## config.mk

```make
export PLATFORM = ihp-sg13g2
export DESIGN_NAME = seg_pipe_adder
export DESIGN_NICKNAME = d
export VERILOG_FILES = /design/src/rtl/adder_pkg.sv /design/src/rtl/adder_seg_stage.sv /design/src/rtl/seg_pipe_adder.sv
export SDC_FILE = /design/constraint.sdc
export NUM_CORES = 1
export LEC_CHECK = 0
export BUFFER_PORTS_ARGS = -buffer_cell sg13g2_buf_2
export CAP_MARGIN = 10
export CORE_ASPECT_RATIO = 0.6
export CORE_UTILIZATION = 40
export DETAILED_ROUTE_END_ITERATION = 12
export PLACE_DENSITY = 0.59
export REMOVE_ABC_BUFFERS = 1
export SLEW_MARGIN = 20
export SYNTH_ARGS = -nofsm -noshare
export SYNTH_HDL_FRONTEND = slang
export SYNTH_SLANG_ARGS = --single-unit
```

## constraint.sdc

```tcl
create_clock -name clk -period 2.15 [get_ports clk]
set_input_delay 0.43 -clock clk [delete_from_list [all_inputs] [get_ports clk]]
set_output_delay 0.43 -clock clk [all_outputs]
set_load 0.02 [all_outputs]
```

## src/rtl/adder_pkg.sv

```systemverilog
// Shared constants and sizing helpers for the segmented pipelined adder.
package adder_pkg;

  localparam int WA_DEFAULT   = 57;
  localparam int WB_DEFAULT   = 16;
  localparam int NSEG_DEFAULT = 3;

  localparam logic EXT_ZERO = 1'b0;
  localparam logic EXT_SIGN = 1'b1;

  function automatic int seg_width(input int width, input int nseg);
    return (width + nseg - 1) / nseg;
  endfunction

  // Width actually owned by segment k; 0 once the segments run past the result.
  function automatic int seg_bits(input int width, input int segw, input int k);
    int lo;
    lo = k * segw;
    if (lo >= width) return 0;
    if (width - lo < segw) return width - lo;
    return segw;
  endfunction

endpackage

```

## src/rtl/adder_seg_stage.sv

```systemverilog
// One pipeline stage: adds its segment of the operands plus the incoming carry,
// registers the partially-complete result, remaining operand bits and carry-out.
module adder_seg_stage #(
  parameter int W  = 58,
  parameter int LO = 0,
  parameter int SW = 20
) (
  input  logic         clk,
  input  logic         rst_n,
  input  logic         up_valid,
  output logic         up_ready,
  input  logic [W-1:0] up_acc,
  input  logic [W-1:0] up_b,
  input  logic         up_carry,
  output logic         dn_valid,
  input  logic         dn_ready,
  output logic [W-1:0] dn_acc,
  output logic [W-1:0] dn_b,
  output logic         dn_carry
);

  logic         valid_reg;
  logic [W-1:0] acc_reg;
  logic [W-1:0] b_reg;
  logic         carry_reg;
  logic [W-1:0] acc_next;
  logic         carry_next;

  assign up_ready = !valid_reg || dn_ready;

  generate
    if (SW > 0) begin : g_add
      logic [SW:0] seg_sum;

      assign seg_sum = {1'b0, up_acc[LO +: SW]} + {1'b0, up_b[LO +: SW]}
                     + {{SW{1'b0}}, up_carry};

      // acc carries finished low bits below LO and untouched A bits above.
      always_comb begin
        acc_next             = up_acc;
        acc_next[LO +: SW]   = seg_sum[SW-1:0];
      end

      assign carry_next = seg_sum[SW];
    end else begin : g_pass
      logic unused_carry;

      assign unused_carry = up_carry;
      assign acc_next     = up_acc;
      assign carry_next   = 1'b0;
    end
  endgenerate

  always_ff @(posedge clk) begin
    if (!rst_n) begin
      valid_reg <= 1'b0;
      acc_reg   <= '0;
      b_reg     <= '0;
      carry_reg <= 1'b0;
    end else if (up_ready) begin
      valid_reg <= up_valid;
      if (up_valid) begin
        acc_reg   <= acc_next;
        b_reg     <= up_b;
        carry_reg <= carry_next;
      end
    end
  end

  assign dn_valid = valid_reg;
  assign dn_acc   = acc_reg;
  assign dn_b     = b_reg;
  assign dn_carry = carry_reg;

endmodule

```

## src/rtl/seg_pipe_adder.sv

```systemverilog
// Pipelined WA+1-bit adder of unsigned A and zero/sign-extended B, split into
// NSEG carry-chain segments with one register stage each and valid/ready flow.
module seg_pipe_adder
  import adder_pkg::*;
#(
  parameter int WA   = WA_DEFAULT,
  parameter int WB   = WB_DEFAULT,
  parameter int NSEG = NSEG_DEFAULT
) (
  input  logic          clk,
  input  logic          rst_n,
  input  logic          in_valid,
  output logic          in_ready,
  input  logic [WA-1:0] a,
  input  logic [WB-1:0] b,
  input  logic          b_sext,
  output logic          out_valid,
  input  logic          out_ready,
  output logic [WA:0]   sum
);

  localparam int W    = WA + 1;
  localparam int SEGW = seg_width(W, NSEG);

  logic [W-1:0] acc_s [NSEG+1];
  logic [W-1:0] b_s   [NSEG+1];
  logic [NSEG:0] carry_s;
  logic [NSEG:0] valid_s;
  logic [NSEG:0] ready_s;

  assign acc_s[0]      = {1'b0, a};
  assign b_s[0]        = {{(W-WB){(b_sext == EXT_SIGN) & b[WB-1]}}, b};
  assign carry_s[0]    = 1'b0;
  assign valid_s[0]    = in_valid;
  assign ready_s[NSEG] = out_ready;
  assign in_ready      = ready_s[0];

  genvar gi;
  generate
    for (gi = 0; gi < NSEG; gi++) begin : g_stage
      localparam int LO = gi * SEGW;
      localparam int SW = seg_bits(W, SEGW, gi);

      adder_seg_stage #(
        .W  (W),
        .LO (LO),
        .SW (SW)
      ) u_stage (
        .clk      (clk),
        .rst_n    (rst_n),
        .up_valid (valid_s[gi]),
        .up_ready (ready_s[gi]),
        .up_acc   (acc_s[gi]),
        .up_b     (b_s[gi]),
        .up_carry (carry_s[gi]),
        .dn_valid (valid_s[gi+1]),
        .dn_ready (ready_s[gi+1]),
        .dn_acc   (acc_s[gi+1]),
        .dn_b     (b_s[gi+1]),
        .dn_carry (carry_s[gi+1])
      );
    end
  endgenerate

  // The final carry-out is the wrapped-off bit; remaining operand bits are spent.
  logic unused_tail;
  assign unused_tail = ^{b_s[NSEG], carry_s[NSEG]};

  assign sum       = acc_s[NSEG];
  assign out_valid = valid_s[NSEG];

endmodule

```

## Word-level counts from Yosys, hierarchy flattened

Index checks and enable logic that the tools add are counted.

| word-level totals | value |
|---|---|
| flip-flop bits (word level) | 211 |
| output and inout port bits | 60 |
| word-level logic and storage cells | 25 |
| input port bits | 78 |

| operators by class | value |
|---|---|
| $add $sub $neg | 5 |
| reductions and logical operators | 9 |
| bitwise operators | 1 |

Operator list:

| operator | number |
|---|---|
| adder 20 x 20 -> 21 bit | 2 |
| adder 21 x 1 -> 21 bit | 1 |
| adder 17 x 18 -> 18 bit | 1 |
| adder 18 x 1 -> 18 bit | 1 |
| AND reduction 2 bit | 3 |
| zero test 1 bit | 3 |
| logical OR 1 bit | 3 |
| AND 1 bit | 1 |

## Longest topological paths before layout

Gate-level depths: netlist of the first run.

| logic depth | value |
|---|---|
| depth in word-level cells | 5 |
| gate-level depth with buffers | 12 |
| mapped depth without buffers | 10 |

## By module

A second synthesis of the first run with hierarchy kept.

| second synthesis, totals | value |
|---|---|
| cells, all modules | 2021 |
| area total of the unflattened synthesis | 31751.2 µm² |

By module, submodules not included:

| module | instances | area an instance (µm²) | seq. area each (µm²) | cells an instance |
|---|---|---|---|---|
| adder_seg_stage at g_stage[0].u_stage ... | 2 | 10646.6 | 5780.7 | 680 |
| adder_seg_stage at g_stage[2].u_stage | 1 | 10441.6 | 5780.7 | 659 |
| seg_pipe_adder | 1 | 16.3 | 0.0 | 2 |

## Least setup slack after synthesis of the first run

Ideal clock, no wire load.

| path | value |
|---|---|
| path type | input port to flip-flop |
| from | input port b[0] |
| to | register g_stage[0].u_stage.acc_reg[12] |
| buffers on the path | 0 |
| setup time | 124 ps |
| cell stages on the path | 10 |
| slack | 297 ps |
| required time | 2026 ps |
| data arrival time | 1729 ps |
| path through | a21o_1 > a221oi_1 > o21ai_1 > a221oi_1 > o21ai_1 > o21ai_1 > a21oi_2 > or3_1 > a21o_1 > a21oi_2 |

| between the ends | value |
|---|---|
| longest elaborated chain between the ends | 1 |

RTL lines:

| what | line | source |
|---|---|---|
| start, declared | seg_pipe_adder.sv:15 | `input logic [WB-1:0] b,` |
| adder 20 x 20 -> 21 bit | adder_seg_stage.sv:35 | `assign seg_sum = {1'b0, up_acc[LO +: SW]} + {1'b0, up_b[LO +: SW]}` |
| end signal, assigned | adder_seg_stage.sv:63 | `acc_reg <= acc_next;` |
| end, declared | adder_seg_stage.sv:23 | `logic [W-1:0] acc_reg;` |

No other way between the ends.
A chain may end at the register's enable or synchronous reset.

## Final worst setup path of the first run

| path | value |
|---|---|
| from | register g_stage[1].u_stage.acc_reg[41] |
| to | register g_stage[2].u_stage.acc_reg[57] |

| between the ends | value |
|---|---|
| longest elaborated chain between the ends | 2 |

RTL lines:

| what | line | source |
|---|---|---|
| start, declared | adder_seg_stage.sv:23 |  |
| start signal, assigned | adder_seg_stage.sv:63 |  |
| adder 17 x 18 -> 18 bit | adder_seg_stage.sv:35 |  |
| adder 18 x 1 -> 18 bit | adder_seg_stage.sv:36 | `+ {{SW{1'b0}}, up_carry};` |
| end signal, assigned | adder_seg_stage.sv:63 |  |
| end, declared | adder_seg_stage.sv:23 |  |

No other way between the ends.

==> key figures, run 1 <==
Routing
  • DR vias/cell: 5.41
  • Metal3 wire length: 18300 µm
  • Top Metal Used: Metal5
  • Routed Antenna Nets: 0
  • Drt total wl: 37500 µm
  • Detailed-route DRC error count: 0
  • Metal4 Routed Length: 358 µm
  • Metal2 WL: 18700 µm
  • Drt wl/cell: 23.4 µm
  • Drt pass-1 iters: 4
  • DRT iter0 DRCs: 334
  • Via count: 8665

Timing
  • Maximum clock rate: 532 MHz
  • Skew final: 0.00579 ns
  • Rel. slew slack: 77.9%
  • Hold Fails Final Rpt: 0
  • Least-Margin Pin Slew: 0.554 ns
  • Final worst path period need: 1.88 ns
  • Final number of setup-violating endpoints: 0
  • Max-fanout violation count: 1
  • Max Transition Viols Final: 0
  • Tcrit/Tclk final: 87.4%
  • Setup tns final: 0 ns
  • RSZ-0062 raised after global routing: no

Place
  • Final HPWL DP: 29400 µm
  • Cells after DPL: 1539
  • IO Port Bufs: 137
  • GP Congestion: 0.502
  • DP Area: 0.0207 mm²

Synthesis
  • Library cells used by synthesis: 30
  • Mapped cell area: 0.0184 mm²
  • Sequential share of the synthesized area: 47.6%
  • Synth Instances: 1275
  • YS warnings: 1
  • #FFs+latches synth: 179
  • Post-Syn Area per Cell: 14.4 µm²

Power
  • Max VDD drop: 0.0260 V
  • Tot Pwr: 8.62 mW
  • Static leakage power: 1510 nW
  • Pwr per Cell Area: 387 mW/mm²

Worst setup path
  • Crit path kind: flip-flop to flip-flop
  • Worst EP arrival: 2.12 ns
  • Worst Path Max Fanout: 7
  • Startpoint Class: flip-flop
  • Crit path capture type: flip-flop
  • Data required, critical path: 2.39 ns

Global route
  • Largest net degree at the start of global routing: 17
  • GRT overflow: 0
  • Vias in the first global route: 9156
  • Total track usage: 7.84%
  • First-pass GRT wire length: 58200 µm
  • Initial antenna violation count: 0

Layout
  • Fin nets: 1668
  • Diode count: 0
  • Final std cells w/o fill: 1601
  • Most frequent cells in the layout: nand2_1, a21oi_1, dfrbpq_1, tiehi, buf_2
  • Final Core Density: 49.5%
  • Commonest non-fill, non-tap cell in the layout: nand2_1
  • Synth-to-layout area growth: 20.9%
  • Design Area, Final: 0.0223 mm²
  • Share of cells above drive strength 1: 13.2%

CTS
  • TritonCTS clock tree: done
  • CTS max path bufs: 3
  • CTS Hold Bufs: 0
  • CTS root buffer: buf_8
  • CTS Buf Count: 49
  • Post-CTS setup buffers: 0
  • Clock Latency Late Sink: 0.38 ns
  • Post-CTS resize count: 0
  • Clock-pin slew on the worst setup and hold paths: 0.03 ns
  • CTS H-tree depth: 5
  • # clock sinks: 179

Flow run
  • # Max-Cap Violations: 0

Die
  • Die area: 0.0628 mm²
  • Rows: 43
  • Num ports: 138
  • Core area: 0.0449 mm²
  • Num tapcells: 0
  • Die W: 312 µm
  • Starting Density: 41.0%
  • Die Height: 201 µm

Worst hold path
  • Worst hold path class: input port to flip-flop

Run status
  • Failing checks: fanout limit
  • Outcome: finished with violations
## logic make-up (layout without fill, tap and decap cells)
group,count (synthesis),after routing,synth area share [%]
simple gates,550,550,24.0
xor+xnor,79,79,6.23
compound gates,271,271,14.0
other cells,1,179,0.0394
buf+inv,188,336,7.41
mux,7,7,0.690
flops,179,179,47.6
## cell type report
cell class	instances	area, µm²
clock buffer	49	1500
clock inverter	13	70.8
fill	2704	22700
inverter	16	87.1
multi-input combinational	907	8270
sequential	179	8770
tie	179	1300
timing repair buffer	258	2260
## report_power, final
part	internal [mW]	switching, mW
registers	4.65	0.0563
logic	0.231	0.358
clock network	2.23	1.10
## critical path, stage by stage, from the launching register on
cell and delay (ns):
dfrbpq_1 0.27, and3_1 0.18, o21ai_1 0.07, o21ai_1 0.10, a21oi_1 0.22, a22oi_1 0.18, nand2_1 0.17, a221oi_1 0.26
mux2_1 0.21, a21oi_1 0.08
## registers in the layout, summed over array words and instances, names as in the netlist
name / flops
g_stage.u_stage.dn_acc: 172
g_stage.u_stage.dn_valid: 3
g_stage.u_stage.dn_b: 2
g_stage.u_stage.dn_carry: 2
## final timing paths
check	depth (start not counted)	end	startpoint	slack, ns
worst min-delay path	3	g_stage[0].u_stage.dn_acc[52]	a[52]	0.23
worst min register to register	2	g_stage[1].u_stage.dn_acc[38]	g_stage[1].u_stage.dn_acc[38]	0.29
worst max register to register	9	g_stage[2].u_stage.dn_acc[57]	g_stage[1].u_stage.dn_acc[41]	0.27
worst max-delay path	9	g_stage[2].u_stage.dn_acc[57]	g_stage[1].u_stage.dn_acc[41]	0.27
## synth_stat cells
master	n	area (µm²)
a21o_1	10	127
a21oi_1	191	1730
a21oi_2	3	43.5
a221oi_1	6	87.1
a22oi_1	14	152
and2_1	17	154
and3_1	8	102
and4_1	5	72.6
buf_1	164	1190
buf_2	7	63.5
buf_8	1	23.6
dfrbpq_1	179	8770
inv_1	16	87.1
mux2_1	7	127
nand2_1	332	2410
nand2b_1	6	54.4
nand3_1	44	399
nand3b_1	8	102
nand4_1	7	76.2
nor2_1	65	472
nor2b_1	11	99.8
nor3_1	20	181
nor4_1	10	109
o21ai_1	47	426
or2_1	6	54.4
or3_1	10	127
or4_1	1	14.5
tiehi	1	7.26
xnor2_1	62	900
xor2_1	17	247
## per-stage QoR
step                      hold WS (ns)  setup slack (ns)
after floorplan                  0.266            -0.232
after global placement           0.280            0.0190
after detailed placement         0.281           -0.0187
after CTS                        0.195             0.319
after global routing             0.189            0.0946
final                            0.228             0.272
## routing by layer
layer   track usage [%]  vias to the layer above
Metal5                0                        -
Metal4           0.0281                        3
Metal3             14.2                       79
Metal2             17.4                     3816
Metal1                -                     4767
Power figures use the tool's default switching activity.
==> run 2, diff against run 1 <==
- PLACE_DENSITY: 0.59 -> 0.57
- SYNTH_HIERARCHICAL: not set -> 1
==> run 2 against run 1 <==
  * The flow now finishes without violations
  * Largest cell class unchanged
  * Synthesized cell count grew 19%
  * Critical endpoint is now g_stage[0].u_stage/dn_acc[17]
  * Non-clock buffer count increased by 63
  * First-iteration DRC count is 10% higher
  * Clock skew hardly changed
  * Die area rose by 21%
==> key figures, run 2 <==
Power
  • Net Switching: 1.88 mW (+24%)
  • Reg power frac: 55.7% (+1.1 points)
  • Pwr per Cell Area: 392 mW/mm² (+1.2%)
  • Clock Power Share: 37.8% (-0.8 points)
  • Internal power: 9.25 mW (+30%)
  • Sw frac: 16.9% (-0.65 points)
  • Tot Pwr: 11.1 mW (+29%)
  • Max VDD drop: 0.0136 V (-48%)
  • Comb pwr share: 6.5% (-0.3 points)
  • Static leakage power: 1850 nW (+22%)

Worst setup path
  • Crit path capture type: flip-flop
  • R2r setup slk: 0.13 ns (-0.14 ns)
  • Reg2reg end: g_stage[1].u_stage/dn_acc[39]
  • Worst Path Max Fanout: 4 (-3)
  • Startpoint Class: input port
  • Reg-to-reg startpoint: g_stage[0].u_stage/dn_carry
  • R2r worst-path depth: 15 (+6)
  • Worst EP arrival: 2.21 ns (+0.09 ns)
  • Crit path kind: input port to flip-flop
  • Data required, critical path: 2.28 ns (-0.11 ns)
  • Setup crit end: g_stage[0].u_stage/dn_acc[17]
  • CP startpoint: a[0]

Routing
  • Routed Antenna Nets: 0 (unchanged)
  • Drt total wl: 44400 µm (+19%)
  • Detailed-route DRC error count: 0 (unchanged)
  • DRT iter0 DRCs: 369 (+10%)
  • DR vias/cell: 5.33 (-1.5%)
  • Drt pass-1 iters: 4 (unchanged)
  • Metal3 wire length: 21100 µm (+15%)
  • Metal4 Routed Length: 556 µm (+55%)
  • Drt wl/cell: 22.2 µm (-5.2%)
  • Top Metal Used: Metal5
  • Metal2 WL: 22800 µm (+22%)
  • Via count: 10700 (+23%)

Timing
  • Maximum clock rate: 480 MHz (-9.9%)
  • Final worst path period need: 2.08 ns (+0.206 ns)
  • Skew final: 0.00608 ns (+0.000296 ns)
  • Hold Fails Final Rpt: 0 (unchanged)
  • Least-Margin Pin Slew: 0.306 ns (-0.248 ns)
  • Rel. slew slack: 87.8% (+9.9 points)
  • Max Transition Viols Final: 0 (unchanged)
  • Final number of setup-violating endpoints: 0 (unchanged)
  • Setup tns final: 0 ns (unchanged)
  • Max-fanout violation count: 0 (-1)
  • RSZ-0062 raised after global routing: yes
  • Tcrit/Tclk final: 96.9% (+9.6 points)

Layout
  • Commonest non-fill, non-tap cell in the layout: nand2_1
  • Diode count: 0 (unchanged)
  • Fin nets: 2080 (+25%)
  • Synth-to-layout area growth: 24.0%
  • Multi-input logic area: 0.0102 mm² (+24%)
  • Share of cells above drive strength 1: 11.6% (-1.6 points)
  • Max reg flops: 174 (+1.2%)
  • Sequential cell area: 0.0115 mm² (+31%)
  • FILL cells: 3317 (+23%)
  • Most frequent cells in the layout: nand2_1, a21oi_1, tiehi

Die
  • Num ports: 138 (unchanged)
  • Die W: 344 µm (+10%)
  • Core area: 0.0559 mm² (+24%)
  • Num tapcells: 0 (unchanged)
  • Die Height: 220 µm (+9.5%)
  • Starting Density: 40.9% (about the same)
  • Rows: 48 (+12%)
  • Die area: 0.0758 mm² (+21%)

Global route
  • Total track usage: 7.57% (-0.27 points)
  • First-pass GRT wire length: 69700 µm (+20%)
  • GRT overflow: 0 (unchanged)
  • Largest net degree at the start of global routing: 9 (-8)
  • Vias in the first global route: 11100 (+21%)
  • Initial antenna violation count: 0 (unchanged)

CTS
  • CTS max path bufs: 3 (unchanged)
  • CTS H-tree depth: 3 (-2)
  • Clock Latency Late Sink: 0.26 ns (-0.12 ns)
  • # clock sinks: 235 (+31%)
  • CTS root buffer: buf_16
  • TritonCTS clock tree: done
  • Clock-pin slew on the worst setup and hold paths: 0.02 ns (about the same)
  • CTS Hold Bufs: 0 (unchanged)
  • CTS Buf Count: 39 (-20%)

Place
  • Final HPWL DP: 35000 µm (+19%)
  • IO Port Bufs: 137 (unchanged)
  • GP Congestion: 0.479 (-4.5%)

Synthesis
  • YS warnings: 6 (+5)
  • Mapped cell area: 0.0229 mm² (+24%)
  • Synth Instances: 1516 (+19%)
  • Post-Syn Area per Cell: 15.1 µm² (+4.6%)

Worst hold path
  • Worst hold path class: flip-flop to flip-flop

Flow run
  • # Max-Cap Violations: 0 (unchanged)

Run status
  • Outcome: finished clean
-- run 2: power groups by stage --
stage          clock network [mW]  registers (mW)  logic, mW
2_1_floorplan                   0            6.22      0.430
3_3_place_gp                    0            6.24      0.704
3_5_place_dp                    0            6.24      0.715
4_1_cts                      4.29            6.20      0.718
5_1_grt                      4.45            6.21      0.820
6_report                     4.21            6.20      0.722
-- run 2: cell type report --
| cell class | count | area share [%] |
|---|---|---|
| tie | 239 | 6.11 |
| sequential | 235 | 40.6 |
| timing repair buffer | 321 | 10.0 |
| multi-input combinational | 1138 | 36.1 |
| clock buffer | 42 | 6.71 |
| inverter | 28 | 0.550 |
-- run 2: how the worst min path moves through the flow --
stage                                  startpoint  depth (start not counted)  slack [ns]                       endpoint
floorplan           g_stage[0].u_stage/dn_acc[19]                          2        0.27  g_stage[1].u_stage/dn_acc[19]
global placement    g_stage[0].u_stage/dn_acc[54]                          2        0.28  g_stage[1].u_stage/dn_acc[54]
detailed placement  g_stage[0].u_stage/dn_acc[54]                          2        0.28  g_stage[1].u_stage/dn_acc[54]
CTS                   g_stage[0].u_stage/dn_b[54]                          2        0.29    g_stage[1].u_stage/dn_b[54]
global route        g_stage[2].u_stage/dn_acc[35]                          2        0.30  g_stage[2].u_stage/dn_acc[35]
finish              g_stage[2].u_stage/dn_acc[54]                          2        0.29  g_stage[2].u_stage/dn_acc[54]
-- run 2: what timing repair did --
item / CTS / global route
setup buffers: 2 / 9
pin swaps: 1 / 23
gates resized for setup: 0 / 5
endpoints found under the hold margin: 0 / 0
endpoints found under the setup margin: 4 / 11
-- run 2: metrics by stage --
step	hold slack [ns]	setup WS (ns)	instances	cell area (µm²)	utilization (%)
2_1_floorplan	0.273	-0.394	1640	23600	-
4_1_cts	0.288	0.0435	1994	28300	50.6
6_report	0.289	0.0660	2003	28400	50.8
3_5_place_dp	0.285	-0.218	1950	26300	47.1
3_3_place_gp	0.279	-0.118	1948	26300	47.1
5_1_grt	0.301	-0.0549	2003	28400	50.8
-- run 2: critical path, stage by stage --
cell and delay, ns:
buf_16 0.06, o21ai_1 0.12, nand3_1 0.13, a221oi_1 0.27
buf_1 0.14, o21ai_1 0.08, nand2b_2 0.06, a21oi_2 0.07
a221oi_1 0.23, a22oi_1 0.13, nor3_2 0.17, buf_1 0.11
xnor2_1 0.09, nor2_1 0.05, nor3_1 0.07
-- run 2: routing by layer --
metal | vias up | track usage, %
Metal1 | 5906 | -
Metal2 | 4657 | 17.1
Metal3 | 111 | 13.4
Metal4 | 2 | 0.0676
Metal5 | - | 0
==> run 3, diff against run 2 <==
- CTS_BUF_LIST: not set -> sg13g2_buf_8
==> run 3 against run 2 <==
  * Core utilization down 1.7 points
  * Critical path depth down 1
  * Sequential share of layout area up 1.4 points
  * Sequential cell count unchanged
  * Highest routed layer is now Metal4
==> key figures, run 3 (synthesis gave the netlist of run 2 again) <==
Routing
  • Routed Antenna Nets: 0 (unchanged)
  • Drt total wl: 44300 µm (-0.20%)
  • Drt wl/cell: 22.1 µm (-0.35%)
  • DRT iter0 DRCs: 370 (+0.27%)
  • Drt pass-1 iters: 4 (unchanged)
  • DR vias/cell: 5.33 (about the same)
  • Detailed-route DRC error count: 0 (unchanged)
  • Via count: 10700 (+0.22%)

Layout
  • Design Area, Final: 0.0275 mm² (-3.3%)
  • FILL cells: 3399 (+2.5%)
  • Diode count: 0 (unchanged)
  • Fin nets: 2083 (+0.14%)
  • Commonest non-fill, non-tap cell in the layout: nand2_1
  • Sequential cell area: 0.0115 mm² (unchanged)
  • Multi-input logic area: 0.0102 mm² (about the same)
  • Max reg flops: 174 (unchanged)
  • Final std cells w/o fill: 2006 (+0.15%)
  • Most frequent cells in the layout: nand2_1, a21oi_1, tiehi
  • Synth-to-layout area growth: 19.9%
  • Share of cells above drive strength 1: 11.7% (+0.032 points)

Power
  • Tot Pwr: 9.45 mW (-15%)
  • Pwr per Cell Area: 344 mW/mm² (-12%)
  • Static leakage power: 1870 nW (+1.4%)
  • Max VDD drop: 0.0106 V (-22%)

Die
  • Core area: 0.0559 mm² (unchanged)
  • Num tapcells: 0 (unchanged)
  • Rows: 48 (unchanged)
  • Starting Density: 40.9% (unchanged)
  • Die Height: 220 µm (unchanged)
  • Die W: 344 µm (unchanged)
  • Num ports: 138 (unchanged)
  • Die area: 0.0758 mm² (unchanged)

CTS
  • CTS root buffer: buf_8
  • CTS Hold Bufs: 0 (unchanged)
  • CTS Buf Count: 39 (unchanged)
  • CTS H-tree depth: 3 (unchanged)
  • CTS max path bufs: 3 (unchanged)
  • TritonCTS clock tree: done
  • # clock sinks: 235 (unchanged)
  • Clock Latency Late Sink: 0.29 ns (+0.03 ns)
  • Clock-pin slew on the worst setup and hold paths: 0.03 ns (about the same)

Place
  • GP Congestion: 0.479 (unchanged)
  • Place WS: -0.218 ns (unchanged)
  • IO Port Bufs: 137 (unchanged)
  • DP Area: 0.0263 mm² (unchanged)
  • Cells after DPL: 1950 (unchanged)
  • Final HPWL DP: 35000 µm (unchanged)

Worst setup path
  • Worst Path Max Fanout: 4 (unchanged)
  • Data required, critical path: 2.31 ns (+0.03 ns)
  • Startpoint Class: input port
  • Worst EP arrival: 2.22 ns (about the same)
  • Crit path kind: input port to flip-flop
  • Crit path capture type: flip-flop

Timing
  • Tcrit/Tclk final: 95.8% (-1.2 points)
  • Skew final: 0.00875 ns (+0.00267 ns)
  • Hold Fails Final Rpt: 0 (unchanged)
  • Final worst path period need: 2.06 ns (-0.0250 ns)
  • Final worst-path setup slack: 0.0910 ns (+0.0250 ns)
  • Least-Margin Pin Slew: 0.325 ns (+0.0194 ns)
  • Maximum clock rate: 486 MHz (+1.2%)
  • Final number of setup-violating endpoints: 0 (unchanged)
  • Rel. slew slack: 87.0% (-0.78 points)
  • RSZ-0062 raised after global routing: yes
  • Max Transition Viols Final: 0 (unchanged)
  • Max-fanout violation count: 0 (unchanged)

Worst hold path
  • Worst hold path class: flip-flop to flip-flop

Global route
  • Vias in the first global route: 11100 (-0.40%)
  • First-pass GRT wire length: 69700 µm (about the same)
  • Largest net degree at the start of global routing: 9 (unchanged)
  • GRT overflow: 0 (unchanged)
  • Initial antenna violation count: 0 (unchanged)
  • Total track usage: 7.57% (unchanged)

Run status
  • Outcome: finished clean

Flow run
  • # Max-Cap Violations: 0 (unchanged)
==> run 3: worst paths after layout <==
kind | startpoint | endpoint | slack [ns] | depth (start not counted)
worst max-delay path | a[0] | g_stage[0].u_stage/dn_acc[19] | 0.09 | 14
worst min register to register | g_stage[0].u_stage/dn_acc[40] | g_stage[1].u_stage/dn_acc[40] | 0.29 | 2
worst max register to register | g_stage[0].u_stage/dn_carry | g_stage[1].u_stage/dn_acc[37] | 0.11 | 15
worst min-delay path | g_stage[0].u_stage/dn_acc[40] | g_stage[1].u_stage/dn_acc[40] | 0.29 | 2
==> run 3: routing by layer <==
metal | vias to the layer above | wire, µm | track usage [%]
Metal5 | - | 0 | 0
Metal2 | 4654 | 22800 | 17.2
Metal3 | 130 | 21000 | 13.4
Metal1 | 5915 | - | -
Metal4 | 0 | 497 | 0
==> run 3: critical path, stage by stage <==
cell	delay (ns)
buf_8	0.06
o21ai_1	0.12
nand3_1	0.13
a221oi_1	0.27
buf_1	0.14
o21ai_1	0.08
nand2b_2	0.06
a21oi_2	0.07
a221oi_1	0.23
a22oi_1	0.13
nor3_2	0.18
a221oi_1	0.11
o21ai_1	0.12
nand3_1	0.09
==> run 3: repair_timing <==
item / 4_1_cts / 5_1_grt
setup buffers: 2 / 12
gates resized for setup: 0 / 6
pin swaps: 1 / 27
setup endpoints to repair: 4 / 10
==> run 3: report_power, final <==
part / internal (mW) / total [mW] / switching [mW]
logic: 0.287 / 0.724 / 0.437
clock network: 1.41 / 2.54 / 1.13
registers: 6.11 / 6.18 / 0.0746
==> run 3: stage by stage <==
step	setup TNS, ns	hold WS, ns	util (%)
final	0	0.289	49.1
after floorplan	-26.57	0.273	-
after global routing	-0.206	0.278	49.1
after detailed placement	-1.08	0.285	47.1
after CTS	0	0.281	48.9
after global placement	-0.418	0.279	47.1
==> run 3: area by class of cell <==
class | count | share of cell area (%)
sequential | 235 | 41.9
multi-input combinational | 1138 | 37.3
clock buffer | 41 | 3.52
clock inverter | 1 | 0.0396
timing repair buffer | 324 | 10.3
tie | 239 | 6.32
inverter | 28 | 0.568
